[src/rtl/pipe_issue_ctrl_if.sv]
// Issue-control bundle between fetch and the issue controller.
// master = fetch side (drives the instruction), slave = issue controller.
interface pipe_issue_ctrl_if;
  logic        instr_valid;
  logic [31:0] instr;
  logic        flush;
  logic        issue_valid;
  logic        stall;
  logic [1:0]  ctrl_state;
  logic [15:0] stall_count;

  modport master (
    output instr_valid, instr, flush,
    input  issue_valid, stall, ctrl_state, stall_count
  );

  modport slave (
    input  instr_valid, instr, flush,
    output issue_valid, stall, ctrl_state, stall_count
  );
endinterface

[src/rtl/pipe_issue_ctrl.sv]
// In-order issue controller with a 3-deep age-shifted destination scoreboard.
// An instruction issues in the same cycle it is presented unless one of its
// source registers matches the destination of a recently issued instruction
// still tracked by the scoreboard; in that case fetch is stalled.
// Optional build macro: PIPE_ISSUE_BYPASS_EN -- when defined, only the
// youngest scoreboard entry (E0) is checked because the datapath forwards
// results held in E1/E2.
module pipe_issue_ctrl (
  input  logic              clk,
  input  logic              rst,
  pipe_issue_ctrl_if.slave  bus
);

  typedef enum logic [1:0] {
    ST_IDLE  = 2'b00,
    ST_ISSUE = 2'b01,
    ST_STALL = 2'b10
  } state_e;

  typedef struct packed {
    logic       valid;
    logic [4:0] dest;
  } sb_entry_t;

  localparam int SB_DEPTH = 3;
`ifdef PIPE_ISSUE_BYPASS_EN
  localparam int CHECK_DEPTH = 1;
`else
  localparam int CHECK_DEPTH = 3;
`endif

  // Scoreboard: index 0 = issued 1 cycle ago, index 2 = issued 3 cycles ago.
  sb_entry_t [SB_DEPTH-1:0] sb_q, sb_d;
  state_e                   state_q, state_d;
  logic [15:0]              stall_count_q, stall_count_d;

  logic [4:0] dest;
  logic [4:0] src1;
  logic [4:0] src2;
  logic       imm;
  logic       hazard;
  logic       issue;
  logic       stall;

  // Instruction field extraction.
  assign dest = bus.instr[25:21];
  assign src1 = bus.instr[20:16];
  assign src2 = bus.instr[15:11];
  assign imm  = bus.instr[29];

  // Bits of the instruction word and the oldest entry that the control
  // logic may not look at in every build; collected here on purpose.
  logic unused_bits;
  assign unused_bits = ^{bus.instr[31:30], bus.instr[28:26], bus.instr[10:0],
                         sb_q[SB_DEPTH-1]};

  // Hazard detection: src1 always compared, src2 only for R-type.
  always_comb begin
    // NOTE: every variable written in a combinational block gets a default
    // first, so no path can leave it unassigned and infer a latch.
    hazard = 1'b0;
    for (int i = 0; i < CHECK_DEPTH; i++) begin
      if (sb_q[i].valid &&
          ((sb_q[i].dest == src1) || (!imm && (sb_q[i].dest == src2)))) begin
        hazard = 1'b1;
      end
    end
  end

  // Zero-latency handshake; both outputs are held low while in reset.
  assign issue = bus.instr_valid & ~hazard & ~bus.flush & ~rst;
  assign stall = bus.instr_valid &  hazard & ~bus.flush & ~rst;

  // Scoreboard shift: age every entry, insert this cycle's issue (or a bubble).
  always_comb begin
    sb_d = sb_q;
    if (bus.flush) begin
      sb_d = '0;
    end else begin
      for (int i = SB_DEPTH - 1; i > 0; i--) begin
        sb_d[i] = sb_q[i-1];
      end
      sb_d[0].valid = issue;
      sb_d[0].dest  = dest;
    end
  end

  // FSM next state: records this cycle's decision for display next cycle.
  always_comb begin
    state_d = ST_IDLE;
    if (bus.flush) begin
      state_d = ST_IDLE;
    end else if (!bus.instr_valid) begin
      state_d = ST_IDLE;
    end else if (hazard) begin
      state_d = ST_STALL;
    end else begin
      state_d = ST_ISSUE;
    end
  end

  // Saturating stall-cycle counter.
  always_comb begin
    stall_count_d = stall_count_q;
    if (stall && (stall_count_q != 16'hFFFF)) begin
      stall_count_d = stall_count_q + 16'd1;
    end
  end

  // State registers with asynchronous active-high reset.
  always_ff @(posedge clk or posedge rst) begin
    if (rst) begin
      // NOTE: the scoreboard is only a few flops, so it is reset explicitly
      // (valid and dest) and the first cycle after reset sees it empty.
      sb_q          <= '0;
      state_q       <= ST_IDLE;
      stall_count_q <= '0;
    end else begin
      // NOTE: non-blocking assignments so every register samples the
      // pre-edge values of the others.
      sb_q          <= sb_d;
      state_q       <= state_d;
      stall_count_q <= stall_count_d;
    end
  end

  // Output drive.
  assign bus.issue_valid = issue;
  assign bus.stall       = stall;
  assign bus.ctrl_state  = state_q;
  assign bus.stall_count = stall_count_q;

endmodule
[src/flat_wrapper.sv]
// flat-port wrapper written by rule: the top's interface ports become plain ports
module pipe_issue_ctrl_flat 
  (clk, rst, bus_instr_valid, bus_instr, bus_flush, bus_issue_valid, bus_stall, bus_ctrl_state, bus_stall_count);
  pipe_issue_ctrl_if bus_i ();
  input  logic clk;
  input  logic rst;
  input wire logic [$bits(bus_i.instr_valid)-1:0] bus_instr_valid;
  input wire logic [$bits(bus_i.instr)-1:0] bus_instr;
  input wire logic [$bits(bus_i.flush)-1:0] bus_flush;
  output wire logic [$bits(bus_i.issue_valid)-1:0] bus_issue_valid;
  output wire logic [$bits(bus_i.stall)-1:0] bus_stall;
  output wire logic [$bits(bus_i.ctrl_state)-1:0] bus_ctrl_state;
  output wire logic [$bits(bus_i.stall_count)-1:0] bus_stall_count;
  assign bus_i.instr_valid = bus_instr_valid;
  assign bus_i.instr = bus_instr;
  assign bus_i.flush = bus_flush;
  assign bus_issue_valid = bus_i.issue_valid;
  assign bus_stall = bus_i.stall;
  assign bus_ctrl_state = bus_i.ctrl_state;
  assign bus_stall_count = bus_i.stall_count;
  pipe_issue_ctrl u_core (.clk(clk), .rst(rst), .bus(bus_i));
endmodule
[config.mk]
export PLATFORM = ihp-sg13g2
export DESIGN_NAME = pipe_issue_ctrl_flat
export DESIGN_NICKNAME = d
export VERILOG_FILES = /design/src/rtl/pipe_issue_ctrl_if.sv /design/src/rtl/pipe_issue_ctrl.sv /design/src/flat_wrapper.sv
export SDC_FILE = /design/constraint.sdc
export NUM_CORES = 1
export LEC_CHECK = 0
export ABC_AREA = 1
export BUFFER_PORTS_ARGS = -buffer_cell sg13g2_buf_1
export CORE_MARGIN = 35
export CORE_UTILIZATION = 50
export DETAILED_ROUTE_END_ITERATION = 16
export GPL_TIMING_DRIVEN = 0
export PLACE_DENSITY = 0.85
export SLEW_MARGIN = 25
export SYNTH_ARGS = -nofsm -noshare
export SYNTH_HDL_FRONTEND = slang
export SYNTH_SLANG_ARGS = --single-unit
[constraint.sdc]
create_clock -name clk -period 2.1 [get_ports clk]
set_input_delay 0.105 -clock clk [delete_from_list [all_inputs] [get_ports clk]]
set_output_delay 0.105 -clock clk [all_outputs]
set_load 0.1 [all_outputs]
[ihp-sg13g2_excerpts/config.mk]
# Some lines of ihp-sg13g2/config.mk
# The design's config.mk overrides what is set with ?=.
export DONT_USE_CELLS += \
sg13g2_lgcp_1 \
sg13g2_sighold \
sg13g2_slgcp_1 \
sg13g2_dfrbp_2
export IO_PLACER_V ?= Metal2
export IO_PLACER_H ?= Metal3
export MIN_ROUTING_LAYER    ?= Metal2
export MAX_ROUTING_LAYER    ?= Metal5
[ihp-sg13g2_excerpts/tech.lef]
# Some lines of ihp-sg13g2/lef/sg13g2_tech.lef
LAYER Metal2
  TYPE ROUTING ;
  DIRECTION VERTICAL ;
  PITCH 0.48 ;
  WIDTH 0.20 ;
END Metal2
LAYER Metal3
  TYPE ROUTING ;
  DIRECTION HORIZONTAL ;
  PITCH 0.42 ;
  WIDTH 0.20 ;
END Metal3
LAYER Metal4
  TYPE ROUTING ;
  DIRECTION VERTICAL ;
  PITCH 0.48 ;
  WIDTH 0.20 ;
END Metal4
LAYER Metal5
  TYPE ROUTING ;
  DIRECTION HORIZONTAL ;
  PITCH 0.42 ;
  WIDTH 0.20 ;
END Metal5
# Some lines of ihp-sg13g2/lef/sg13g2_stdcell.lef
SITE CoreSite
  CLASS CORE ;
  SIZE 0.48 BY 3.78 ;
END CoreSite
[ihp-sg13g2_excerpts/setRC.tcl]
# Some lines of ihp-sg13g2/setRC.tcl
# kohm/um and pF/um, for estimates until the routed wires are extracted.
set_layer_rc -layer Metal2 -resistance 2.53519E-03 -capacitance 1.69121E-04
set_layer_rc -layer Metal3 -resistance 1.54329E-03 -capacitance 1.82832E-04
set_layer_rc -layer Metal4 -resistance 6.31424E-04 -capacitance 1.66454E-04
set_layer_rc -layer Metal5 -resistance 6.84051E-04 -capacitance 8.57431E-05
set_wire_rc -signal -resistance 2.07259E-03 -capacitance 1.73072E-04
set_wire_rc -clock -resistance 2.48603E-03 -capacitance 1.44812E-04
[ihp-sg13g2_excerpts/cells.lib]
/* An excerpt, not the whole library; the values are those that the flow read. Cells: for some kinds
   of gate, the type with the most instances after synthesis (run 1). Some cells of the worst setup
   path after synthesis (run 1) are included. Delay tables are given for some arcs of that path. Of
   an arc's conditions, only those that set its delay on the path are kept. Other cells, attributes
   and tables are omitted. */
/* ihp-sg13g2/lib/sg13g2_stdcell_typ_1p20V_25C.lib */
library (sg13g2_stdcell_typ_1p20V_25C) {
  delay_model : table_lookup;
  capacitive_load_unit (1,pf);
  leakage_power_unit : "1pW";
  time_unit : "1ns";
  voltage_unit : "1V";
  nom_temperature : 25;
  nom_voltage : 1.2;
  operating_conditions (sg13g2_stdcell_typ_1p20V_25C) {
    process : 1;
    temperature : 25;
    voltage : 1.2;
  }
  lu_table_template (TIMING_DELAY_7x7ds1) {
    variable_1 : input_net_transition;
    variable_2 : total_output_net_capacitance;
  }
  cell (sg13g2_dfrbpq_1) {
    area : 48.9888;
    cell_leakage_power : 510.516;
    pin (Q) {
      direction : "output";
      function : "IQ";
      timing () {
        related_pin : "CLK";
        timing_sense : non_unate;
        timing_type : rising_edge;
        cell_rise (TIMING_DELAY_7x7ds1) {
          index_1 ("0.0186, 0.0966, 0.174, 0.3294, 0.6408, 1.263, 2.5074");
          index_2 ("0.001, 0.0234, 0.039, 0.0648, 0.108, 0.18, 0.3");
          values ( \
            "0.156312, 0.221556, 0.264872, 0.336742, 0.456284, 0.655461, 0.98727", \
            "0.193883, 0.259702, 0.303134, 0.374646, 0.494267, 0.693571, 1.02603", \
            "0.219552, 0.28525, 0.328671, 0.400172, 0.519756, 0.718981, 1.05283", \
            "0.258003, 0.323679, 0.367198, 0.438686, 0.558207, 0.75734, 1.0894", \
            "0.313349, 0.378983, 0.422406, 0.494019, 0.613563, 0.812697, 1.14462", \
            "0.389671, 0.455303, 0.498808, 0.570266, 0.689911, 0.889149, 1.22102", \
            "0.492522, 0.55849, 0.601935, 0.673454, 0.793027, 0.992345, 1.32417" \
          );
        }
      }
    }
    pin (CLK) {
      direction : "input";
      capacitance : 0.00276968;
    }
    pin (D) {
      direction : "input";
      capacitance : 0.00141962;
    }
    pin (RESET_B) {
      direction : "input";
      capacitance : 0.00508666;
    }
    ff (IQ,IQN) {
      clear : "RESET_B'";
      clocked_on : "CLK";
      next_state : "D";
    }
  }
  cell (sg13g2_nand2_1) {
    area : 7.2576;
    cell_leakage_power : 81.2456;
    pin (Y) {
      direction : "output";
      function : "!(A*B)";
    }
    pin (A) {
      direction : "input";
      capacitance : 0.00288593;
    }
    pin (B) {
      direction : "input";
      capacitance : 0.00297812;
    }
  }
  cell (sg13g2_nand3_1) {
    area : 9.072;
    pin (Y) {
      direction : "output";
      function : "!(A*B*C)";
      timing () {
        related_pin : "B";
        timing_sense : negative_unate;
        timing_type : combinational;
        cell_fall (TIMING_DELAY_7x7ds1) {
          index_1 ("0.0186, 0.0966, 0.174, 0.3294, 0.6408, 1.263, 2.5074");
          index_2 ("0.001, 0.0234, 0.039, 0.0648, 0.108, 0.18, 0.3");
          values ( \
            "0.0533148, 0.188643, 0.281644, 0.435409, 0.692412, 1.12095, 1.83511", \
            "0.0793009, 0.223065, 0.316535, 0.470481, 0.727995, 1.15692, 1.87092", \
            "0.0964369, 0.254611, 0.349713, 0.504202, 0.761771, 1.19054, 1.9057", \
            "0.119542, 0.308527, 0.411013, 0.569884, 0.82877, 1.25777, 1.97299", \
            "0.151558, 0.395689, 0.514605, 0.689952, 0.960926, 1.39386, 2.10871", \
            "0.19783, 0.52577, 0.675432, 0.886294, 1.19177, 1.65365, 2.38264", \
            "0.268195, 0.709684, 0.911292, 1.18024, 1.55747, 2.09096, 2.88425" \
          );
        }
      }
    }
    pin (A) {
      direction : "input";
      capacitance : 0.00287977;
    }
    pin (B) {
      direction : "input";
      capacitance : 0.00300949;
    }
    pin (C) {
      direction : "input";
      capacitance : 0.00297917;
    }
  }
  cell (sg13g2_nor2_1) {
    area : 7.2576;
    cell_leakage_power : 82.9235;
    pin (Y) {
      direction : "output";
      function : "!(A+B)";
    }
    pin (A) {
      direction : "input";
      capacitance : 0.00304068;
    }
    pin (B) {
      direction : "input";
      capacitance : 0.00291906;
    }
  }
  cell (sg13g2_xnor2_1) {
    area : 14.5152;
    cell_leakage_power : 194.767;
    pin (Y) {
      direction : "output";
      function : "!(A^B)";
    }
    pin (A) {
      direction : "input";
      capacitance : 0.00562179;
    }
    pin (B) {
      direction : "input";
      capacitance : 0.00508831;
    }
  }
  cell (sg13g2_xor2_1) {
    area : 14.5152;
    pin (X) {
      direction : "output";
      function : "(A^B)";
      timing () {
        related_pin : "A";
        timing_sense : positive_unate;
        timing_type : combinational;
        when : "!B";
        cell_rise (TIMING_DELAY_7x7ds1) {
          index_1 ("0.0186, 0.0966, 0.174, 0.3294, 0.6408, 1.263, 2.5074");
          index_2 ("0.001, 0.0234, 0.039, 0.0648, 0.108, 0.18, 0.3");
          values ( \
            "0.0718354, 0.20564, 0.296091, 0.445045, 0.694123, 1.10901, 1.8009", \
            "0.108702, 0.241829, 0.332504, 0.481608, 0.731002, 1.14627, 1.83807", \
            "0.133612, 0.266107, 0.356604, 0.505868, 0.755481, 1.17018, 1.86198", \
            "0.170334, 0.302101, 0.392365, 0.541445, 0.790967, 1.2063, 1.8977", \
            "0.222817, 0.356297, 0.446345, 0.594935, 0.844276, 1.25952, 1.95092", \
            "0.293503, 0.432867, 0.521934, 0.669898, 0.91868, 1.33356, 2.0253", \
            "0.387629, 0.541088, 0.629822, 0.776436, 1.02483, 1.43892, 2.13028" \
          );
        }
      }
    }
    pin (A) {
      direction : "input";
      capacitance : 0.00574527;
    }
    pin (B) {
      direction : "input";
      capacitance : 0.00513561;
    }
  }
}
== Cells and area after synthesis (run 1), for the excerpt's cell types ==
{| class="wikitable"
|+ Cells by type
! library cell !! count !! area (um2)
|-
| nand2_1 || 41 || 297.6
|-
| dfrbpq_1 || 36 || 1,763.6
|-
| nor2_1 || 25 || 181.4
|-
| xnor2_1 || 21 || 304.8
|-
| nand3_1 || 19 || 172.4
|-
| xor2_1 || 13 || 188.7
|-
| types not in the excerpt (15) || 63 || 558.8
|-
| all cells || 218 || 3,467.3
|}

== Worst setup path after synthesis (run 1), arc by arc ==
OpenSTA, ideal clock, no wires.

* Path kind: register -> register
* Clock arrival at the launching flip-flop: 0.0000 ns

{| class="wikitable"
|+ Arc by arc
! library cell !! pins !! edges !! input slew (ns) !! fanout !! load capacitance (pF) !! cell delay (ns)
|-
| dfrbpq_1 || CLK->Q || rise->rise || 0.0000 || 3 || 0.0138 || 0.1844
|-
| xor2_1 || A->X || rise->rise || 0.0662 || 1 || 0.0030 || 0.1062
|-
| nor2_1 || B->Y || rise->fall || 0.0562 || 1 || 0.0029 || 0.0376
|-
| nand4_1 || B->Y || fall->rise || 0.0274 || 1 || 0.0031 || 0.0406
|-
| nand2_1 || B->Y || rise->fall || 0.0414 || 1 || 0.0028 || 0.0502
|-
| nand2_1 || A->Y || fall->rise || 0.0331 || 1 || 0.0031 || 0.0331
|-
| nand3_1 || B->Y || rise->fall || 0.0276 || 4 || 0.0113 || 0.1191
|-
| nor3_1 || C->Y || fall->rise || 0.1164 || 2 || 0.1014 || 0.9772
|}

* Data arrival time: 1.5485 ns
* Data required time: 1.7019 ns
* Path slack: 0.1534 ns

==> out/summary.txt, run 1 <==
Clock Path Buffers - 2
Synth Instances - 218
Rows - 21
post-synthesis cell type count - 21
non-filler cells, final - 289
final WL - 7.113 mm
fill count - 360
max_slew headroom - 82.23%
placed cell areas - 0.003823 sq mm
WL Metal2 - 4.057 mm
leakage power - 0.1738 uW
Root Buffer - buf_4
Slew Viols, Final - 0
CP required - 2.21 ns
critical path launch point - u_core.bus.stall_count[0]
DP HPWL - 5.688 mm
CTS buffer count - 9
layout cell share with drive strength beyond 1 - 7.612%
pwr dens - 335.5 mW/mm^2
total die area - 0.02349 sq mm
post-route cell area - 0.004053 sq mm
dpl cells - 267
vias per std cell - 5.349
first-pass GRT wire length - 10.69 mm
Slew @ Worst Pin - 0.4455 ns
CP cell instances - nand2_2 -> nor3_2 -> nand4_1 -> buf_2 -> nor3_2 -> nand4_1 -> buf_2 -> nor3_2 -> nand3_1 -> buf_4 -> buf_2 -> buf_8 -> buf_1 -> nand3_1 -> nand2_1
Overall Power - 1360 uW
H-tree lvl count - 3
Tapcell Cnt - 0
Final Setup Violations - 0
Layout Nets - 323
Clock transition at path regs - 0.04 ns
crit-path max cell delay - 0.24 ns
most frequent cells in the layout - buf_1, nand2_1, dfrbpq_1
R2R setup slack - 0.15 ns
Setup crit start kind - flop
routed vias - 1546
CTS Sinks - 36
largest net degree at the start of global routing - 9
TritonCTS clock tree - done
total nets after synthesis - 254
PortBufs - 38
Yosys reg bits - 36
Routed Metal4 length - 77 microns
Metal3 WL - 2.957 mm
Seq/Total Area, Yosys - 50.86%
diode count - 0
multi-input logic area - 0.001528 sq mm
io pins - 56
DRT Pass-1 Iters - 4
Reg-to-Reg End - u_core.bus.stall_count[8]
Total GRT Usage - 4.095%
yosys warns - 1
Hold/Removal Path Class - primary input to flop
area occupied by registers - 0.001764 sq mm
Die X - 153.3 microns
crit path kind - flop to flop
Core Footprint - 0.006592 sq mm
final core occ - 61.49%
unrepaired setup endpoints after global routing - no
Worst-Skew Late Latency - 0.22 ns
CP max FO - 8
Clock Skews - 0.004279 ns
crit path capture type - flop
post-route antenna net violation count - 0
initial antenna violation count - 0
leading cell type in the layout, fill and taps excluded - buf_1
effective utilization at floorplan - 52.60%
max-fanout violation count - 0
routed len/inst - 24.61 microns
max_cap viols - 0
cell count of the worst reg-to-reg path - 15
detailed router's first-iteration violation count - 50
Achievable Freq - 0.5130 GHz
status - complete, no violations
gp weighted congestion - 0.5105
Layout area overhead - 16.90%
drt drc - 0
die height - 153.3 microns
maximum VDD drop - 8435 uV
RR Startpoint - u_core.bus.stall_count[0]
Syn Area/Cell - 15.91 sq um
Final Hold Vio Count - 0
worst hold slack - 0.01466 ns
Mapped Area - 0.003467 sq mm
slowest CP cell - dfrbpq_1
Tcrit/Tclk final - 92.83%
worst setup path endpoint - u_core.bus.stall_count[8]
crit path time final - 1.949 ns
number of global-route vias before repair - 1596
Congestion Overflow GR - 0
CP arrival - 2.06 ns
[timing repair]
item,4_1_cts,5_1_grt
pin swaps,1,1
setup endpoints to repair,10,11
hold buffers,0,0
resized for setup,0,1
setup buffers,3,6
[critical path, delay by kind of cell, from the launching register on]
family	cells	cell delay, ns
buffers and inverters	6	0.69
AND/OR/NAND/NOR	9	0.88
flip-flops	1	0.24
[report_power, final]
part	switching [uW]	internal, uW
clock network	161	163
logic	52.3	33.6
registers	8.49	942
total	222	1140
[metrics by stage]
stage	setup TNS, ns	setup slack [ns]
after CTS	0	0.07396
after floorplan	0	0.1534
final	0	0.1506
after global routing	0	0.007581
after global placement	-0.1082	-0.1082
after detailed placement	-0.03286	-0.01754
[kinds of logic (layout without fill, tap and decap cells)]
family,after synthesis,count (layout),share of synthesized area (%)
buffers and inverters,25,96,5.076
AO/OA/AOI/OAI,4,4,1.047
flip-flops,36,36,50.86
AND/OR/NAND/NOR,119,119,28.78
XOR/XNOR,34,34,14.23
[cells in the mapped netlist]
cell type / count / share of area (%)
nor3_1: 4 / 1.0
xor2_1: 13 / 5.4
a21oi_1: 3 / 0.78
buf_1: 2 / 0.42
nor2b_1: 16 / 4.2
nand2b_1: 1 / 0.26
buf_2: 1 / 0.26
or2_1: 1 / 0.26
inv_4: 1 / 0.31
xnor2_1: 21 / 8.8
buf_4: 1 / 0.42
nand2_1: 41 / 8.6
nor3_2: 3 / 1.4
o21ai_1: 1 / 0.26
nand2_2: 2 / 0.63
nand4_1: 7 / 2.2
nor2_1: 25 / 5.2
buf_8: 1 / 0.68
inv_1: 19 / 3.0
nand3_1: 19 / 5.0
dfrbpq_1: 36 / 51
[worst min-delay path by stage]
stage                   from         endpoint  slack, ns  cells after the start
3_5_place_dp       bus_flush  u_core.sb_q[17]       0.25                      2
2_1_floorplan  bus_instr[21]   u_core.sb_q[0]       0.20                      1
5_1_grt        bus_instr[22]   u_core.sb_q[1]      0.005                      2
6_report           bus_flush  u_core.sb_q[17]       0.01                      2
3_3_place_gp   bus_instr[23]   u_core.sb_q[2]       0.25                      2
4_1_cts            bus_flush  u_core.sb_q[17]       0.01                      2
[area by class of cell]
cell class,instances,share of cell area (%)
clock inverter,4,0.5372
sequential,36,43.51
inverter,20,2.820
multi-input combinational,157,37.69
buffer,5,1.522
clock buffer,9,3.223
timing repair buffer,58,10.70
[metal layers]
metal   global-route usage [%]  vias to the layer above  part of all wire (%)
Metal1                       -                      859                     -
Metal4                       0                        4                   1.1
Metal5                       0                        -                  0.30
Metal2                   10.35                      666                    57
Metal3                   6.422                       17                    42
[flip-flops by register name (all words and copies together), names as in the netlist]
signal and count:
u_core.sb_q 18, u_core.bus.ctrl_state 2, u_core.bus.stall_count 16
Power figures use the tool's default switching activity.
==> inputs of run 2 (changes only) <==
Settings changed: ABC_AREA 1 to 0, BUFFER_PORTS_ARGS -buffer_cell sg13g2_buf_1 to default, DONT_BUFFER_PORTS from default to 1, PLACE_DENSITY 0.85 to 0.76.
==> out/summary.txt, run 2 <==
xor and xnor area share after synthesis - 19.85%
vias per std cell - 6.381
DP HPWL - 5.151 mm
Total GRT Usage - 3.939%
Net Switching - 205.8 uW
Layout Nets - 228
compound-gate portion of the synthesized area - 0.8460%
layout cell share with drive strength beyond 1 - 11.34%
unrepaired setup endpoints after global routing - no
simple-gate share of the synthesized area - 21.38%
cell count of the worst reg-to-reg path - 8
Reg-to-Reg End - u_core.bus.stall_count[7]
largest family of logic cells by synthesized area - simple AND/OR/NAND/NOR gates
Tapcell Cnt - 0
Congestion Overflow GR - 0
io pins - 56
Seq/Total Area, Yosys - 54.82%
switching fraction of total power - 15.32%
Combinational Power Share - 4.9%
H-tree lvl count - 3
Rows - 20
post-synthesis cell type count - 22
synth top area cells - dfrbpq_1, xnor2_1, xor2_1, nor2b_1, nand4_1
RR Startpoint - u_core.bus.stall_count[6]
drt drc - 0
Synth Instances - 165
gp weighted congestion - 0.5108
TritonCTS clock tree - done
post-synthesis mux area share - 0.5640%
detailed router's first-iteration violation count - 93
max reg flops - 18
largest net degree at the start of global routing - 9
Slew Viols, Final - 0
Layout area overhead - 10.66%
DRT Pass-1 Iters - 4
Clock transition at path regs - 0.04 ns
post-route cell area - 0.003560 sq mm
Clk pwr share - 23.6%
CP required - 2.18 ns
top routing layer in use - Metal4
total internal power - 1137 uW
crit-path max cell delay - 0.49 ns
total nets after synthesis - 201
Final Hold Vio Count - 0
Achievable Freq - 0.5104 GHz
Synth top area share - 54.82%
max-fanout violation count - 0
maximum VDD drop - 2814 uV
crit path capture type - flop
post-route antenna net violation count - 0
synth cell count leaders - dfrbpq_1, xnor2_1, xor2_1, nor2b_1, nand4_1
Die X - 150.2 microns
Metal3 WL - 2.790 mm
Yosys reg bits - 36
Final Setup Violations - 0
slowest CP cell - dfrbpq_1
Hold/Removal Path Class - primary input to flop
Slew @ Worst Pin - 0.7183 ns
PortBufs - 0
WP buf/inv - 3
leakage power - 0.1778 uW
leading cell type in the layout, fill and taps excluded - dfrbpq_1
status - complete, no violations
diode count - 0
placed cell areas - 0.003304 sq mm
Overall Power - 1343 uW
effective utilization at floorplan - 53.08%
die height - 150.2 microns
worst hold slack - 0.03150 ns
Largest Register - u_core.sb_q
total die area - 0.02256 sq mm
R2R setup slack - 0.14 ns
max_slew headroom - 71.35%
Routed Metal4 length - 160 microns
Clock Path Buffers - 2
CTS buffer count - 9
initial antenna violation count - 0
CP arrival - 2.04 ns
Worst-Skew Late Latency - 0.22 ns
Setup crit start kind - flop
hold path start - bus_instr_valid
hold endpoint - u_core.bus.ctrl_state[1]
max_cap viols - 0
WL Metal2 - 3.297 mm
dpl cells - 176
fill count - 300
crit path time final - 1.959 ns
Reg power frac - 71.6%
Mapped Area - 0.003217 sq mm
most frequent cells in the layout - dfrbpq_1, xnor2_1, xor2_1
Root Buffer - buf_4
Top delay family on crit path - simple AND/OR/NAND/NOR gates
non-filler cells, final - 194
crit path kind - flop to flop
Primary FF master, synth - dfrbpq_1
Tcrit/Tclk final - 93.30%
yosys warns - 1
setup repair bufs after CTS - 0
pwr dens - 377.2 mW/mm^2
CP cell instances - inv_1 -> nor4_2 -> and3_1 -> nand3_1 -> buf_4 -> buf_1 -> nand4_1 -> xnor2_1
number of global-route vias before repair - 1328
WHS Path Cells - 2
first-pass GRT wire length - 9.432 mm
Core Footprint - 0.006060 sq mm
most common cell in the netlist - dfrbpq_1
Syn Area/Cell - 19.50 sq um
final WL - 6.248 mm
CTS Sinks - 36
area leader, netlist - dfrbpq_1
routed len/inst - 32.21 microns
Clock Skews - 0.006230 ns
routed vias - 1238
CP max FO - 8
## run 2: cell types whose count changed in the layout (fill, tap and decap cells not counted), moves of 5 or more
cell,before,now
buf_1,56,13
nand2_1,41,1
nor2_1,25,3
inv_1,23,11
nand3_1,19,11
dfrbpq_1,36,30
dfrbpq_2,0,6
nand4_1,7,13
xor2_1,13,19
dlygate4sd3_1,0,5
## run 2: how the worst max path moves through the flow
stage / startpoint / cells after the start / end / slack [ns]
final: u_core.bus.stall_count[6] / 8 / u_core.bus.stall_count[7] / 0.14
after CTS: u_core.bus.stall_count[3] / 8 / u_core.bus.stall_count[7] / 0.008
after floorplan: u_core.bus.stall_count[0] / 7 / u_core.bus.stall_count[1] / 0.38
after global placement: u_core.bus.stall_count[1] / 7 / u_core.bus.stall_count[4] / 0.14
after global routing: u_core.bus.stall_count[6] / 8 / u_core.bus.stall_count[7] / 0.02
after detailed placement: u_core.bus.stall_count[0] / 8 / u_core.bus.stall_count[3] / -0.07
## run 2: power by group through the flow
stage / Combinational, uW / Sequential, uW / Clock [uW]
after CTS: 65.2 / 961 / 325
after global placement: 53.7 / 971 / 0
after global routing: 71.2 / 962 / 355
after detailed placement: 59.3 / 971 / 0
final: 65.2 / 961 / 316
after floorplan: 46.8 / 968 / 0
## run 2: area by class of cell
cell class	count	area (sq um)	share of cell area, %
clock inverter	4	21.77	0.6116
inverter	7	38.10	1.070
clock buffer	9	130.6	3.670
multi-input combinational	117	1381	38.79
buffer	5	43.55	1.223
timing repair buffer	16	170.6	4.791
sequential	36	1774	49.85
## run 2: stage by stage
step,setup TNS [ns],setup slack [ns],utilization [%]
finish,0,0.1406,58.74
detailed placement,-0.5063,-0.07455,54.52
CTS,0,0.008374,58.53
global placement,0,0.1383,53.20
floorplan,0,0.3838,-
global route,0,0.02149,58.74
## run 2: worst reg2reg max path, stage by stage (launching register included)
cell and delay, ns:
dfrbpq_1 0.49, inv_1 0.15, nor4_2 0.26, and3_1 0.19, nand3_1 0.23, buf_4 0.16
buf_1 0.15, nand4_1 0.10, xnor2_1 0.10
## run 2: what timing repair did
| action | in CTS | in global routing |
|---|---|---|
| gates resized for setup | 5 | 5 |
| pin swaps | 1 | 2 |
| endpoints found under the hold margin | 5 | 0 |
| setup endpoints to repair | 10 | 10 |
| hold buffers | 5 | 0 |
## run 2: kinds of logic (layout without fill, tap and decap cells)
family,count (synthesis),in the layout
muxes,1,1
AOI/OAI and AO/OA,3,3
buffers and inverters,12,41
DFF,36,36
and+or+nand+nor,69,69
xor gates and xnor gates,44,44
## run 2: routing by layer
| layer | track usage (%) | vias up |
|---|---|---|
| Metal4 | 0 | 0 |
| Metal1 | - | 643 |
| Metal5 | 0 | - |
| Metal3 | 6.328 | 21 |
| Metal2 | 9.793 | 574 |
==> inputs of run 3 (changes only) <==
Settings changed: CORE_ASPECT_RATIO from default to 1.1, SKIP_LAST_GASP from default to 1, SLEW_MARGIN 25 to default.
==> out/summary.txt, run 3 (same netlist as run 2, synthesis figures left out) <==
status - complete, no violations
crit path capture type - output port
Final Setup Violations - 0
routed vias - 1261
Slew @ Worst Pin - 0.7080 ns
Setup crit start kind - flop
CP arrival - 1.85 ns
post-route antenna net violation count - 0
Achievable Freq - 0.5112 GHz
PortBufs - 0
H-tree lvl count - 3
pwr dens - 376.0 mW/mm^2
leading cell type in the layout, fill and taps excluded - dfrbpq_1
Clock Path Buffers - 2
max reg flops - 18
maximum VDD drop - 5703 uV
vias per std cell - 6.467
detailed router's first-iteration violation count - 67
worst setup margin - 0.1437 ns
CP max FO - 8
routed len/inst - 32.01 microns
R2R setup slack - 0.15 ns
Routed Metal4 length - 126 microns
Die X - 146.5 microns
Metal3 WL - 2.729 mm
hold path start - bus_flush
total die area - 0.02258 sq mm
CTS buffer count - 9
crit path kind - flop to output port
RR Startpoint - u_core.bus.stall_count[6]
unrepaired setup endpoints after global routing - no
max_cap viols - 0
DP HPWL - 5.204 mm
leakage power - 0.1747 uW
Final Hold Vio Count - 0
Clock Skews - 0.003631 ns
Layout Nets - 229
Total GRT Usage - 3.804%
Tapcell Cnt - 0
setup repair bufs after CTS - 0
slowest CP cell - nor3_2
Slew Viols, Final - 0
Tcrit/Tclk final - 93.16%
Hold/Removal Path Class - primary input to flop
Root Buffer - buf_4
Congestion Overflow GR - 0
most frequent cells in the layout - dfrbpq_1, xnor2_1, xor2_1
max_slew headroom - 71.76%
CP required - 2.00 ns
gr busiest metal - Metal2
Global Route Metal4 Usage - 0.05848%
CP cell instances - xor2_1 -> nor4_1 -> nand4_1 -> and4_1 -> nand2_2 -> buf_2 -> buf_1 -> buf_4 -> nor3_2
crit-path max cell delay - 0.56 ns
io pins - 56
final WL - 6.241 mm
post-route cell area - 0.003565 sq mm
number of global-route vias before repair - 1283
Place WS - -0.03711 ns
Rows - 21
effective utilization at floorplan - 53.10%
layout cell share with drive strength beyond 1 - 10.77%
fill count - 316
DRT Pass-1 Iters - 4
TNS Setup - 0 ns
initial antenna violation count - 0
Largest Register - u_core.sb_q
first-pass GRT wire length - 9.302 mm
diode count - 0
WL Metal2 - 3.385 mm
TritonCTS clock tree - done
drt drc - 0
die height - 154.1 microns
Worst-Skew Late Latency - 0.21 ns
placed cell areas - 0.003311 sq mm
critical path launch point - u_core.sb_q[16]
Metal3 usage - 5.935%
CTS Sinks - 36
Layout area overhead - 10.83%
largest net degree at the start of global routing - 9
Metal2 GRT Util - 9.610%
gp weighted congestion - 0.5040
Core Footprint - 0.006058 sq mm
crit path time final - 1.956 ns
max-fanout violation count - 0
Clock transition at path regs - 0.04 ns
worst hold slack - 0.03440 ns
[run 3: changes by cell type in the layout (fill, tap and decap cells not counted)]
cell    before  now
and2_1       3    4
and2_2       1    0
buf_1       13   14
[run 3: routing by layer]
layer | vias up | part of all wire [%]
Metal3 | 20 | 44
Metal1 | 649 | -
Metal2 | 592 | 54
Metal4 | 0 | 2.0
Metal5 | - | 0
[run 3: final timing paths]
kind,endpoint,depth (start not counted)
max in group asynchronous,u_core.sb_q[8],3
max reg2reg,u_core.bus.stall_count[8],8
min in group asynchronous,u_core.bus.stall_count[9],2
min reg2reg,u_core.sb_q[17],1
max,bus_issue_valid,9
min,u_core.sb_q[17],2
[run 3: area by class of cell]
type / instances / area (sq um) / area share (%)
multi-input cells: 117 / 1379 / 38.68
clock buffers: 9 / 130.6 / 3.664
flip-flops and latches: 36 / 1774 / 49.77
inverters: 7 / 38.10 / 1.069
plain buffers: 5 / 43.55 / 1.221
clock inverters: 4 / 21.77 / 0.6107
repair buffers: 17 / 177.8 / 4.987
[run 3: stage by stage]
step           cells  power [uW]  utilization (%)
6_report         195        1341            58.85
5_1_grt          195        1378            58.85
4_1_cts          195        1348            58.61
3_5_place_dp     177        1031            54.66
3_3_place_gp     165        1025            53.22
2_1_floorplan    165        1015                -
[run 3: worst max-delay path: cells and delay by family, from the launching register on]
kind          cells  cell delay (ns)
flops             1             0.21
buf+inv           3             0.35
xor+xnor          1             0.13
simple gates      5             0.95
[run 3: what timing repair did]
item,in CTS,in global routing
gates resized for setup,3,6
hold buffers,5,0
gates cloned,0,0
setup endpoints to repair,8,10
pin swaps,0,2
endpoints found under the hold margin,5,0
[run 3: power breakdown]
group | switching [uW] | internal (uW) | total (uW)
Clock | 151 | 162 | 314
Combinational | 31.7 | 34.0 | 65.8
Sequential | 20.3 | 941 | 961
